[config.mk]
export PLATFORM = asap7
export DESIGN_NAME = flopen_write_arbiter_flat
export DESIGN_NICKNAME = d
export VERILOG_FILES = /design/src/rtl/flopen_write_arbiter_if.sv /design/src/rtl/flopen_write_arbiter.sv /design/src/flat_wrapper.sv
export SDC_FILE = /design/constraint.sdc
export NUM_CORES = 1
export LEC_CHECK = 0
export BUFFER_PORTS_ARGS = -buffer_cell BUFx2_ASAP7_75t_R
export CORE_ASPECT_RATIO = 1.75
export CORE_MARGIN = 0.75
export CORE_UTILIZATION = 42
export CORNER = TC
export DETAILED_ROUTE_END_ITERATION = 10
export PLACE_DENSITY = 0.84
export SYNTH_ARGS = -nofsm -noshare
export SYNTH_HDL_FRONTEND = slang
export SYNTH_SLANG_ARGS = --single-unit
export TNS_END_PERCENT = 100
[constraint.sdc]
# times in ps, capacitances in fF
create_clock -name clk -period 475 [get_ports clk]
set_clock_uncertainty 5 [all_clocks]
set_input_delay 118.75 -clock clk [delete_from_list [all_inputs] [get_ports clk]]
set_output_delay 118.75 -clock clk [all_outputs]
set_load 10 [all_outputs]
[src/rtl/flopen_write_arbiter_if.sv]
// Write-request bundle between four requesters and the shared-register arbiter.
// The arbiter takes the slave side.
interface flopen_write_arbiter_if #(
    parameter int WIDTH = 32
);
    logic [3:0]       req;
    logic [WIDTH-1:0] d0;
    logic [WIDTH-1:0] d1;
    logic [WIDTH-1:0] d2;
    logic [WIDTH-1:0] d3;
    logic [3:0]       grant;
    logic             E;
    logic [WIDTH-1:0] D;
    logic [3:0]       ack;
    logic             busy;
    logic [7:0]       wr_count;

    modport master (
        output req, d0, d1, d2, d3,
        input  grant, E, D, ack, busy, wr_count
    );

    modport slave (
        input  req, d0, d1, d2, d3,
        output grant, E, D, ack, busy, wr_count
    );
endinterface

[src/rtl/flopen_write_arbiter.sv]
// Round-robin arbiter: one 3-cycle write transaction at a time
// into a shared enabled register.
module flopen_write_arbiter #(
    parameter int WIDTH = 32
) (
    input  logic                 clk,
    input  logic                 reset,
    flopen_write_arbiter_if.slave bus
);
    typedef enum logic [1:0] {
        S_IDLE,
        S_WRITE,
        S_ACK
    } state_t;

    state_t     r_state;
    state_t     w_next;
    logic [3:0] r_grant;
    logic [3:0] w_grant_next;
    logic [1:0] r_ptr;
    logic [1:0] w_ptr_next;
    logic       r_busy;
    logic [7:0] r_wr_count;

    logic [1:0]       w_win;
    logic             w_any;
    logic [1:0]       w_own;
    logic [WIDTH-1:0] w_wdata;
    logic             w_e;

    // Scan from farthest to nearest so the index closest to ptr wins.
    always_comb begin
        logic [1:0] w_idx;
        w_win = r_ptr;
        w_any = 1'b0;
        w_idx = r_ptr;
        for (int k = 3; k >= 0; k--) begin
            w_idx = r_ptr + 2'(k);
            if (bus.req[w_idx]) begin
                w_win = w_idx;
                w_any = 1'b1;
            end
        end
    end

    always_comb begin
        w_own = 2'd0;
        case (1'b1)
            r_grant[1]: w_own = 2'd1;
            r_grant[2]: w_own = 2'd2;
            r_grant[3]: w_own = 2'd3;
            default:    w_own = 2'd0;
        endcase
    end

    always_comb begin
        w_wdata = bus.d0;
        case (w_own)
            2'd1:    w_wdata = bus.d1;
            2'd2:    w_wdata = bus.d2;
            2'd3:    w_wdata = bus.d3;
            default: w_wdata = bus.d0;
        endcase
    end

    always_comb begin
        w_next       = r_state;
        w_grant_next = r_grant;
        w_ptr_next   = r_ptr;
        case (r_state)
            S_IDLE: begin
                if (w_any) begin
                    w_next       = S_WRITE;
                    w_grant_next = 4'b0001 << w_win;
                    w_ptr_next   = w_win + 2'd1;
                end
            end
            S_WRITE: w_next = S_ACK;
            S_ACK: begin
                w_next       = S_IDLE;
                w_grant_next = 4'b0000;
            end
            default: begin
                w_next       = S_IDLE;
                w_grant_next = 4'b0000;
            end
        endcase
    end

    always_ff @(posedge clk) begin
        if (!reset) begin
            r_state    <= S_IDLE;
            r_grant    <= 4'b0000;
            r_ptr      <= 2'd0;
            r_busy     <= 1'b0;
            r_wr_count <= 8'd0;
        end else begin
            r_state <= w_next;
            r_grant <= w_grant_next;
            r_ptr   <= w_ptr_next;
            r_busy  <= (w_next != S_IDLE);
            if (r_state == S_ACK) begin
                r_wr_count <= r_wr_count + 8'd1;
            end
        end
    end

    // Enable is masked by reset so a reset cycle never writes the register.
    assign w_e          = (r_state == S_WRITE) && reset;
    assign bus.E        = w_e;
    assign bus.D        = w_e ? w_wdata : '0;
    assign bus.ack      = (r_state == S_ACK) ? r_grant : 4'b0000;
    assign bus.grant    = r_grant;
    assign bus.busy     = r_busy;
    assign bus.wr_count = r_wr_count;
endmodule

[src/flat_wrapper.sv]
// flat-port wrapper written by rule: the top's interface ports become plain ports
module flopen_write_arbiter_flat 
#(
    parameter int WIDTH = 32
)
  (clk, reset, bus_req, bus_d0, bus_d1, bus_d2, bus_d3, bus_grant, bus_E, bus_D, bus_ack, bus_busy, bus_wr_count);
  flopen_write_arbiter_if #(.WIDTH(WIDTH)) bus_i ();
  input  logic clk;
  input  logic reset;
  input wire logic [$bits(bus_i.req)-1:0] bus_req;
  input wire logic [$bits(bus_i.d0)-1:0] bus_d0;
  input wire logic [$bits(bus_i.d1)-1:0] bus_d1;
  input wire logic [$bits(bus_i.d2)-1:0] bus_d2;
  input wire logic [$bits(bus_i.d3)-1:0] bus_d3;
  output wire logic [$bits(bus_i.grant)-1:0] bus_grant;
  output wire logic [$bits(bus_i.E)-1:0] bus_E;
  output wire logic [$bits(bus_i.D)-1:0] bus_D;
  output wire logic [$bits(bus_i.ack)-1:0] bus_ack;
  output wire logic [$bits(bus_i.busy)-1:0] bus_busy;
  output wire logic [$bits(bus_i.wr_count)-1:0] bus_wr_count;
  assign bus_i.req = bus_req;
  assign bus_i.d0 = bus_d0;
  assign bus_i.d1 = bus_d1;
  assign bus_i.d2 = bus_d2;
  assign bus_i.d3 = bus_d3;
  assign bus_grant = bus_i.grant;
  assign bus_E = bus_i.E;
  assign bus_D = bus_i.D;
  assign bus_ack = bus_i.ack;
  assign bus_busy = bus_i.busy;
  assign bus_wr_count = bus_i.wr_count;
  flopen_write_arbiter #(.WIDTH(WIDTH)) u_core (.clk(clk), .reset(reset), .bus(bus_i));
endmodule
Word level (Yosys, flattened, before mapping)
Index checks and enable logic that the tools add are counted.
{"block": "classes", "addsub": 5, "multipliers": 0, "div_mod_pow": 0, "order_cmp": 4, "eq_ne": 6, "shifts": 1, "n_mux": 26, "bitwise": 1, "reduce_logical": 5}
{"op": "32-bit case mux with 3 select lines", "n": 1}
{"op": "32-bit two-way mux", "n": 1}
{"op": "2-bit two-way mux", "n": 8}
{"op": "2-bit by 3-bit < comparator with 1-bit output, second input constant", "n": 4}
{"op": "8-bit by 1-bit adder with 8-bit output, second input constant", "n": 1}
{"op": "1-bit binary-select mux with 2-bit select", "n": 4}
{"op": "1-bit two-way mux", "n": 8}
{"op": "4-bit two-way mux", "n": 2}
{"op": "4-bit case mux with 2 select lines", "n": 1}
{"op": "2-bit equality test, second input constant", "n": 3}
{"op": "2-bit by 1-bit adder with 2-bit output, second input constant", "n": 2}
{"op": "2-bit adder, second input constant", "n": 2}
{"op": "2-bit by 1-bit equality test with 1-bit output, second input constant", "n": 2}
{"op": "2-bit case mux with 2 select lines", "n": 1}
{"op": "2-bit AND reduction", "n": 2}
{"op": "1-bit by 2-bit << shifter with 4-bit output, first input constant", "n": 1}
{"op": "2-bit logical NOT", "n": 1}
{"op": "2-bit by 1-bit inequality test with 1-bit output, second input constant", "n": 1}
{"op": "2-bit nonzero test", "n": 1}
{"op": "1-bit logical AND", "n": 1}
{"op": "1-bit inverter", "n": 1}
{"block": "totals", "ff_bits": 17, "latch_bits": 0, "ramBits": 0, "romBits": 0, "inputBits": 134, "output_inout_bits": 50, "word_cells": 53, "n_memories": 0}

Logic depth before layout (Yosys ltp)
Gate-level depths: netlist of the first run.
{"block": "depth", "word_depth": 10, "mapped_depth": 6, "mapped_depth_nobuf": 5}

Worst setup path after synthesis of the first run
No wires, ideal clock.
{"block": "synth_timing", "path_type": "input port to output port", "from": "input port reset", "to": "output port bus_D[22]", "arrival_time_ps": 299.4, "t_required_ps": 351.2, "setup_slack_ps": 51.9, "cell_stages": 6, "n_path_buf": 1, "path_cell_list": "AND2x2 -> AND2x2 -> BUFx3 -> OA21x2 -> OA21x2 -> OA21x2"}
{"block": "synth_via", "elab_chain_len": 2}
{"element": "start, declared", "line": "flat_wrapper.sv:9", "rtl": "input logic reset;"}
{"element": "1-bit logical AND", "line": "flopen_write_arbiter.sv:109", "rtl": "assign w_e = (r_state == S_WRITE) && reset;"}
{"element": "via bus_E", "line": "flat_wrapper.sv:16", "rtl": "output wire logic [$bits(bus_i.E)-1:0] bus_E;"}
{"element": "32-bit two-way mux", "line": "flopen_write_arbiter.sv:111", "rtl": "assign bus.D = w_e ? w_wdata : '0;"}
{"element": "end, declared", "line": "flat_wrapper.sv:17", "rtl": "output wire logic [$bits(bus_i.D)-1:0] bus_D;"}
The timed path passes the listed nets, and every way through them passes these cells.

Worst setup path after layout of the first run
{"block": "layout_timing", "from": "input port reset", "to": "output port bus_D[25]"}
{"block": "layout_via", "elab_chain_len": 2}
{"element": "1-bit logical AND", "line": "flopen_write_arbiter.sv:109"}
{"element": "32-bit two-way mux", "line": "flopen_write_arbiter.sv:111"}
No other way between the ends.

==> metrics, run 1 <==
outcome=completed; Port Buffers=183; Leak=0.0458 uW; simple logic cell fraction of the synthesized area=0.134; CTS tree=done; Global Route M2 Usage=0.217; Core Region=67.7 sq um; data arrival time of the worst path=330 ps; count leader, synth=OA21x2; die area=97.8 sq um; sum of negative setup slack=0 ps; row count=40; Peak Freq=2.20 GHz; FF-to-FF path depth=6; Critical Setup Path Class=in2out; vias in the first global route=3206; Mapped Area=29.2 sq um; Final HPWL DP=762 microns; Min-Delay Endpoint=u_core.bus.grant[0]; total global-route track usage=0.109; Synth warnings=1; share of layout cells above drive strength 1=0.804; most frequent CP cell=OA21x2; GRT Residual Overflow=0; Die Span Y=12.5 microns; period utilisation layout=0.955; sequential fraction of the synthesis area=0.170; H-tree lvl count=1; first-pass GRT wire length=1380 microns; total CTS buffers=3; Max Cap Viol=0; M3 GRT Util=0.230; #FFs+latches synth=17; cell area power density=4650 nW/um^2; Ant. Diodes=0; Detailed Route WL=914 microns; clk slew on worst S/H paths=19 ps; busiest grt layer=M3; VDD IR max=1.31 mV; Chip Width=7.80 microns; Worst path max stage delay=37 ps; Reg2Reg Setup Slack=206 ps; Compound-Gate Fraction of Synth Area=0.587; CP Cell Sequence=BUFx2, AND2x2, AND2x2, BUFx6f, OA21x2, OA21x2, OA21x2, BUFx2; Worst path slowest cell=BUFx2; drt drc=0; r2r endpoint=u_core.bus.wr_count[7]; hold path depth=1; largest net degree at the start of global routing=36; ys flop type=DFFHQNx1; largest family of logic cells by synthesized area=compound AO/OA/AOI/OAI gates; top post-synthesis cells by count=100 x OA21x2, 32 x OA22x2, 19 x INVx1; Cell variety after synth=24; XOR/XNOR Fraction of Synth Area=0.0225; RSZ-0062 raised after global routing=no; Nets=564; CTS Buffer Depth=2; DRT antenna net count=0; Clock Latency Late Sink=50 ps; syn_area_per_cell=0.114 sq um; RR Startpoint=u_core.r_state[0]; Clock Sinks=17; Syn Inst Count=256; worst-margin pin slew=119 ps; critical path peak fanout=33; Pins Over Slew Limit=0; gpl congestion=0.589; Rel. slew slack=0.628; routed length per instance=1.80 microns; Top Ports=184; First DRT Iteration DRCs=41; final setup vio count=0; Vias/cell=6.41; adder-cell area share of the yosys netlist=0; crit path time final=454 ps; WP data required=351 ps; Final WS setup=21.3 ps; Hold Startpoint=u_core.bus.grant[0]; DR vias=3262; GR Util M4=0.0404; top cells by area, synth=OA21x2 35%, DFFHQNx1 17%, OA22x2 16%; Synth Net Count=390; DRT Pass-1 Iters=4; Layout area overhead=52.0%; leading area contributor after synthesis=OA21x2; Hold Fails Final Rpt=0; Inst Count DP=505; Root Driver=BUFx4; startpoint types=input pin; asr flop ratio synth=0; Initial Utilization=0.432; share of the synthesized area in the top cell type=0.349; Setup WS pre-CTS=24.5 ps; fin cells=509; Crit. End Element=output pin; Hold Crit Class=reg2reg
==> critical path, delay by kind of cell <==
kind | cells | cell delay (ps)
and+or+nand+nor | 2 | 51
AOI/OAI and AO/OA | 3 | 71
buffers and inverters | 3 | 82
==> kinds of logic (layout without fill, tap and decap cells) <==
| logic type | Yosys count | after routing |
|---|---|---|
| flip-flops | 17 | 17 |
| AO/OA/AOI/OAI | 150 | 150 |
| AND/OR/NAND/NOR | 43 | 43 |
| buffers and inverters | 42 | 215 |
| XOR/XNOR | 4 | 4 |
==> timing repair <==
item                                    4_1_cts  5_1_grt
resized for setup                             0        1
endpoints found under the setup margin        0        1
setup buffers                                 0        0
hold buffers                                  0        0
==> cells in the final DEF (no fill, tap or decap), types with 5 or more instances in the layout <==
cell,instances
BUFx2,184
OA21x2,100
OA22x2,32
INVx1,19
DFFHQNx1,17
AND3x1,15
NAND2x1,8
AND2x2,7
OR3x1,7
BUFx3,6
AO21x1,5
==> sequential cells by signal (all words and copies together), names as in the netlist <==
| signal | flops |
|---|---|
| u_core.bus.grant | 4 |
| u_core.r_state | 2 |
| u_core.bus.busy | 1 |
| u_core.r_ptr | 2 |
| u_core.bus.wr_count | 8 |
==> through the flow <==
step,util,hold slack [ps],area (sq um),power [uW]
3_3_place_gp,0.650,53.4,44.0,181
3_5_place_dp,0.650,53.7,44.0,182
4_1_cts,0.656,53.8,44.4,207
5_1_grt,0.656,55.4,44.4,213
6_report,0.656,53.1,44.4,207
2_1_floorplan,-,51.3,29.2,151
==> worst max path at each step <==
stage                             start  cells after the start         to  slack, ps
global placement                  reset                      8  bus_D[26]         26
floorplan                         reset                      6  bus_D[22]         52
global route                      reset                      8  bus_D[30]         16
detailed placement                reset                      8  bus_D[26]         24
CTS                 u_core.bus.grant[3]                      5  bus_D[25]         16
finish                            reset                      8  bus_D[25]         21
==> power by group <==
| group | internal [uW] | switching, uW | total [uW] |
|---|---|---|---|
| sequential | 47.0 | 3.30 | 50.3 |
| clock | 13.5 | 12.8 | 26.3 |
| combinational | 58.3 | 71.5 | 130 |
| total | 119 | 87.7 | 207 |
==> layout make-up <==
class | count | area, sq um
inverters | 21 | 0.948
flip-flops and latches | 17 | 4.96
fillers | 376 | 23.2
multi-input cells | 197 | 21.8
clock buffers | 4 | 0.379
well taps | 80 | 2.33
repair buffers | 190 | 14.0
==> metal layers <==
metal / share of wire / up-vias / routed length, microns
M1: - / 1293 / -
M2: 0.31 / 1575 / 281
M3: 0.46 / 291 / 419
M4: 0.15 / 103 / 133
M5: 0.088 / 0 / 80
M6: 0 / 0 / 0
M7: 0 / - / 0
(Power assumes the default switching activity.)
==> run 2, diff against run 1 <==
- CAP_MARGIN: not set -> 25
- CELL_PAD_IN_SITES_DETAIL_PLACEMENT: not set -> 2
- CELL_PAD_IN_SITES_GLOBAL_PLACEMENT: not set -> 2
- CORE_UTILIZATION: 42 -> 24
- PLACE_DENSITY: 0.84 -> 0.9
==> metrics, run 2 (synthesized netlist as in run 1, its figures left out) <==
outcome=completed; Core Region=119 sq um (+76%); r2r endpoint=u_core.bus.wr_count[7]; DR vias=3255 (-0.21%); worst-margin pin slew=120 ps (+1.05 ps); period utilisation layout=0.957 (+0.00223); Critical Setup Path Class=in2out; routed length per instance=2.21 microns (+23%); data arrival time of the worst path=331 ps (about the same); Hold Buf Count CTS=0 (unchanged); Ant. Diodes=0 (unchanged); Reg2Reg Setup Slack=224 ps (+18 ps); M3 GRT Util=0.196 (-0.0334); GRT Residual Overflow=0 (unchanged); first-pass GRT wire length=1800 microns (+30%); DRT Pass-1 Iters=4 (unchanged); Clock Sinks=17 (unchanged); drt drc=0 (unchanged); clk slew on worst S/H paths=21 ps (+2 ps); First DRT Iteration DRCs=15 (-63%); H-tree lvl count=1 (unchanged); Leak=0.0460 uW (+0.52%); vias in the first global route=3467 (+8.1%); RR Startpoint=u_core.bus.wr_count[1]; Chip Width=9.84 microns (+26%); most common cell after layout, fill and taps aside=BUFx2; Clock Latency Late Sink=51 ps (about the same); final setup vio count=0 (unchanged); WP data required=351 ps (about the same); sum of negative setup slack=0 ps (unchanged); Hold Startpoint=u_core.bus.grant[0]; critical path peak fanout=33 (unchanged); Nets=564 (unchanged); Final WS setup=20.2 ps (-1.06 ps); most frequent CP cell=OA21x2; GR Util M4=0.0288 (-0.0116); Global Route M2 Usage=0.155 (-0.0619); Layout area overhead=55.0%; CP bufs+invs=3 (unchanged); Detailed Route WL=1180 microns (+29%); M4 routed wirelength=100 microns (-25%); Vias/cell=6.08 (-5.1%); largest net degree at the start of global routing=36 (unchanged); Inst Count DP=531 (+5.1%); Port Buffers=183 (unchanged); post-layout util=0.381 (-0.276); cell area power density=4760 nW/um^2 (+2.4%); fin cells=535 (+5.1%); share of layout cells above drive strength 1=0.804 (unchanged); Initial Utilization=0.246 (-0.186); placed cell areas=44.7 sq um (+1.7%); Pins Over Slew Limit=0 (unchanged); Peak Freq=2.20 GHz (-0.23%); commonest non-fill, non-tap cells in the layout=183 x BUFx2, 100 x OA21x2, 32 x OA22x2, 19 x INVx1, 17 x DFFHQNx1; Setup WS pre-CTS=20.3 ps (-4.12 ps); total CTS buffers=3 (unchanged); Max Cap Viol=0 (unchanged); busiest grt layer=M3; Hold Fails Final Rpt=0 (unchanged); Hold Crit Class=reg2reg; gpl congestion=0.587 (-0.37%); Root Driver=BUFx4; die area=158 sq um (+62%); CTS tree=done; Setup crit end=bus_D[24]; startpoint types=input pin; DRT antenna net count=0 (unchanged); total global-route track usage=0.0881 (-0.0210); Worst path max stage delay=37 ps (about the same); row count=53 (+33%); crit path time final=455 ps (+1.06 ps); FF-to-FF path depth=4 (-2); Final HPWL DP=1020 microns (+34%); Crit. End Element=output pin; CP Cell Sequence=BUFx2, AND2x2, AND2x2, BUFx6f, OA21x2, OA21x2, OA21x2, BUFx2; VDD IR max=1.34 mV (+2.8%); Rel. slew slack=0.625 (-0.00328); CTS Buffer Depth=2 (unchanged); RSZ-0062 raised after global routing=no; M2 wire length=383 microns (+36%); Die Span Y=16.1 microns (+28%); Top Ports=184 (unchanged); Worst path slowest cell=BUFx2; CP Launch Point=reset; max reg flops=8 (unchanged); M3 Routed Length=588 microns (+40%); critical path's top delay family=buffers and inverters; Crit. path cell count=8 (unchanged); post-route cell area=45.3 sq um (+2.0%)
-- run 2: changes by cell type in the layout (fill, tap and decap cells not counted) --
cell,previous run,this run
BUFx2,184,183
BUFx10,0,1
-- run 2: how the worst min path moves through the flow --
stage	end	slack, ps	cells after the start
floorplan	u_core.bus.grant[0]	51	1
global placement	u_core.bus.grant[0]	54	1
detailed placement	u_core.bus.grant[0]	55	1
CTS	u_core.bus.grant[0]	56	1
global route	u_core.bus.grant[0]	60	1
finish	u_core.bus.grant[0]	56	1
-- run 2: repair_timing --
item	in CTS	in global routing
setup buffers	0	0
gates resized for setup	0	1
endpoints found under the hold margin	0	0
setup endpoints to repair	0	16
-- run 2: cell type report --
cell class	count	area, sq um
Clock buffer	4	0.510
Tap cell	106	3.09
Sequential cell	17	4.96
Fill cell	818	73.7
Multi-Input combinational cell	197	21.8
Timing Repair Buffer	190	14.0
Inverter	21	0.948
-- run 2: layer usage --
metal	vias up	part of all wire
M7	-	0
M1	1293	-
M5	0	0.093
M4	107	0.085
M6	0	0
M3	220	0.50
M2	1635	0.32
-- run 2: metrics by stage --
stage | power, uW | hold WS (ps)
after global placement | 182 | 54.2
after floorplan | 151 | 51.3
final | 216 | 55.7
after detailed placement | 184 | 55.5
after global routing | 222 | 60.1
after CTS | 217 | 56.1
-- run 2: worst reg2reg max path, delay by kind of cell (launching register included) --
| kind | cells | stage delay, ps |
|---|---|---|
| AND/OR/NAND/NOR | 3 | 153 |
| flip-flops | 1 | 66 |
| XOR/XNOR | 1 | 18 |
-- run 2: power by group --
| part | switching, uW | internal (uW) | leakage, uW |
|---|---|---|---|
| Clock | 13.9 | 20.2 | 0.000665 |
| Sequential | 3.57 | 47.0 | 0.00378 |
| Combinational | 72.7 | 58.3 | 0.0416 |
==> run 3, diff against run 2 <==
- ABC_AREA: not set -> 1
- CORE_UTILIZATION: 24 -> 25
- PLACE_DENSITY: 0.9 -> 0.88
==> metrics, run 3 <==
DRT antenna net count=0 (unchanged); Crit. End Element=output pin; share of layout cells above drive strength 1=0.602 (-0.202); CP Cell Sequence=AND3x1, BUFx3, INVx1, BUFx4, OA21x2, OA21x2, BUFx2; First DRT Iteration DRCs=79 (+64); most frequent CP cell=OA21x2; WP data required=351 ps (about the same); startpoint types=register; Die Span Y=17.0 microns (+5.8%); Cell variety after synth=27 (+13%); Rel. slew slack=0.495 (-0.130); share of the synthesized area in the top cell type=0.199 (-0.151); Top Ports=184 (unchanged); Worst path slowest cell=DFFHQNx1; Root Driver=BUFx4; count leader, synth=OA21x2; row count=57 (+7.5%); sum of negative setup slack=0 ps (unchanged); top post-synthesis cells by count=67 x OA21x2, 43 x AND3x1, 32 x AO21x1; Chip Width=10.4 microns (+5.4%); Max Cap Viol=0 (unchanged); M4 routed wirelength=107 microns (+7.0%); total global-route track usage=0.0896 (+0.00147); critical path's top delay family=buffers and inverters; Detailed Route WL=1340 microns (+13%); drt drc=0 (unchanged); #FFs+latches synth=17 (unchanged); routed length per instance=2.18 microns (-1.2%); Hold Fails Final Rpt=0 (unchanged); Core Region=136 sq um (+15%); sequential cell area=4.97 sq um (+0.29%); Port Buffers=183 (unchanged); cell area power density=13200 nW/um^2 (+180%); Syn Inst Count=322 (+26%); worst-margin pin slew=162 ps (+41.5 ps); M3 Routed Length=675 microns (+15%); Synth warnings=1 (unchanged); Leak=0.0473 uW (+2.7%); Critical Setup Path Class=reg2out; crit path time final=460 ps (+4.95 ps); GRT Residual Overflow=0 (unchanged); gpl congestion=0.584 (-0.41%); VDD IR max=2.55 mV (+90%); Filler cells=930 (+14%); CP bufs+invs=4 (+1); period utilisation layout=0.968 (+0.0104); final setup vio count=0 (unchanged); asr flop ratio synth=0 (unchanged); top cells by area, synth=OA21x2 20%, DFFHQNx1 14%, AND3x1 11%; Peak Freq=2.18 GHz (-1.1%); ys flop type=DFFHQNx1; leading area contributor after synthesis=OA21x2; max reg flops=8 (unchanged); sequential fraction of the synthesis area=0.144 (-0.0257); Initial Utilization=0.253 (+0.00704); Clock Sinks=17 (unchanged); RSZ-0062 raised after global routing=no; critical path peak fanout=32 (-3.0%); Clock Latency Late Sink=50 ps (about the same); DR vias=3802 (+17%); first-pass GRT wire length=2020 microns (+12%); CTS Buffer Depth=2 (unchanged); Pins Over Slew Limit=0 (unchanged); H-tree lvl count=1 (unchanged); total CTS buffers=3 (unchanged); Synth Net Count=456 (+17%); syn_area_per_cell=0.107 sq um (-6.3%); clk slew on worst S/H paths=19 ps (-2 ps); Mapped Area=34.4 sq um (+18%); post-layout util=0.372 (-0.00872); data arrival time of the worst path=336 ps (+5 ps); Nets=633 (+12%); outcome=completed; vias in the first global route=3851 (+11%); Ant. Diodes=0 (unchanged); DRT Pass-1 Iters=6 (+2); Worst path max stage delay=65 ps (+28 ps); Final HPWL DP=1150 microns (+13%); die area=177 sq um (+11%); CTS tree=done; Layout area overhead=47.3%; M2 wire length=469 microns (+22%); Hold Crit Class=reg2reg; Vias/cell=6.21 (+2.1%); Multi-input gate area=25.8 sq um (+19%); commonest non-fill, non-tap cells in the layout=184 x BUFx2, 67 x OA21x2, 43 x AND3x1, 32 x AO21x1; largest net degree at the start of global routing=35 (-2.8%); most common cell after layout, fill and taps aside=BUFx2
run 3: changes by cell type after synthesis, sizes merged, moves of 6 or more:
cell,previous run,this run
AOI21,3,13
NOR2,0,19
AO21,5,32
AO221,2,17
NAND2,9,31
OA21,100,67
OA22,32,0
OAI21,2,8
INV,21,32
AND3,15,43
run 3: final timing paths:
kind / from / endpoint / slack, ps / depth (start not counted)
worst max-delay path: u_core.bus.grant[2] / bus_D[4] / 15 / 7
worst min-delay path: u_core.bus.wr_count[4] / u_core.bus.wr_count[4] / 61 / 2
worst max register to register: u_core.r_ptr[0] / u_core.bus.grant[1] / 119 / 10
worst min register to register: u_core.bus.wr_count[4] / u_core.bus.wr_count[4] / 61 / 2
run 3: tightest hold or removal path: stages (launching register included):
cell      delay [ps]
DFFHQNx1          56
NAND2x1           10
AND3x1            15
run 3: kinds of logic after synthesis:
kind of cell	count (synthesis)	synth area share
AO/OA/AOI/OAI	140	0.440
AND/OR/NAND/NOR	107	0.306
buffers and inverters	57	0.106
flip-flops	17	0.144
XOR/XNOR	1	0.00466
run 3: where the power goes:
group	total (uW)	switching, uW	internal, uW	leakage [uW]
combinational	570	342	227	0.0430
clock	26.0	12.5	13.5	0.000426
sequential	75.8	16.7	59.1	0.00383
total	672	372	300	0.0473
run 3: what timing repair did:
item                       4_1_cts  5_1_grt
hold endpoints to repair         0        0
setup endpoints to repair        0       31
hold buffers                     0        0
setup buffers                    0        1
gates resized for setup          0        2
run 3: stage by stage:
step,hold WS [ps],cells,instance area [sq um],power [uW],worst slack (ps)
4_1_cts,62.3,611,50.6,673,1.52
3_3_place_gp,59.3,607,50.2,638,63.3
6_report,61.3,612,50.7,672,15.2
2_1_floorplan,57.3,322,34.4,567,66.8
3_5_place_dp,61.9,607,50.2,647,57.7
5_1_grt,65.8,612,50.7,700,7.63
run 3: cell type report:
class                      count  area share
tap                          114      0.0656
sequential                    17      0.0981
inverter                      32      0.0308
clock buffer                   4     0.00748
timing repair buffer         197       0.289
multi-input combinational    248       0.509
run 3: routing by layer:
layer,vias to the layer above,track usage,part of all wire
M5,0,0.0342,0.063
M6,0,0,0
M4,86,0.0195,0.080
M7,-,0,0
M2,1994,0.175,0.35
M1,1487,-,-
M3,235,0.203,0.50
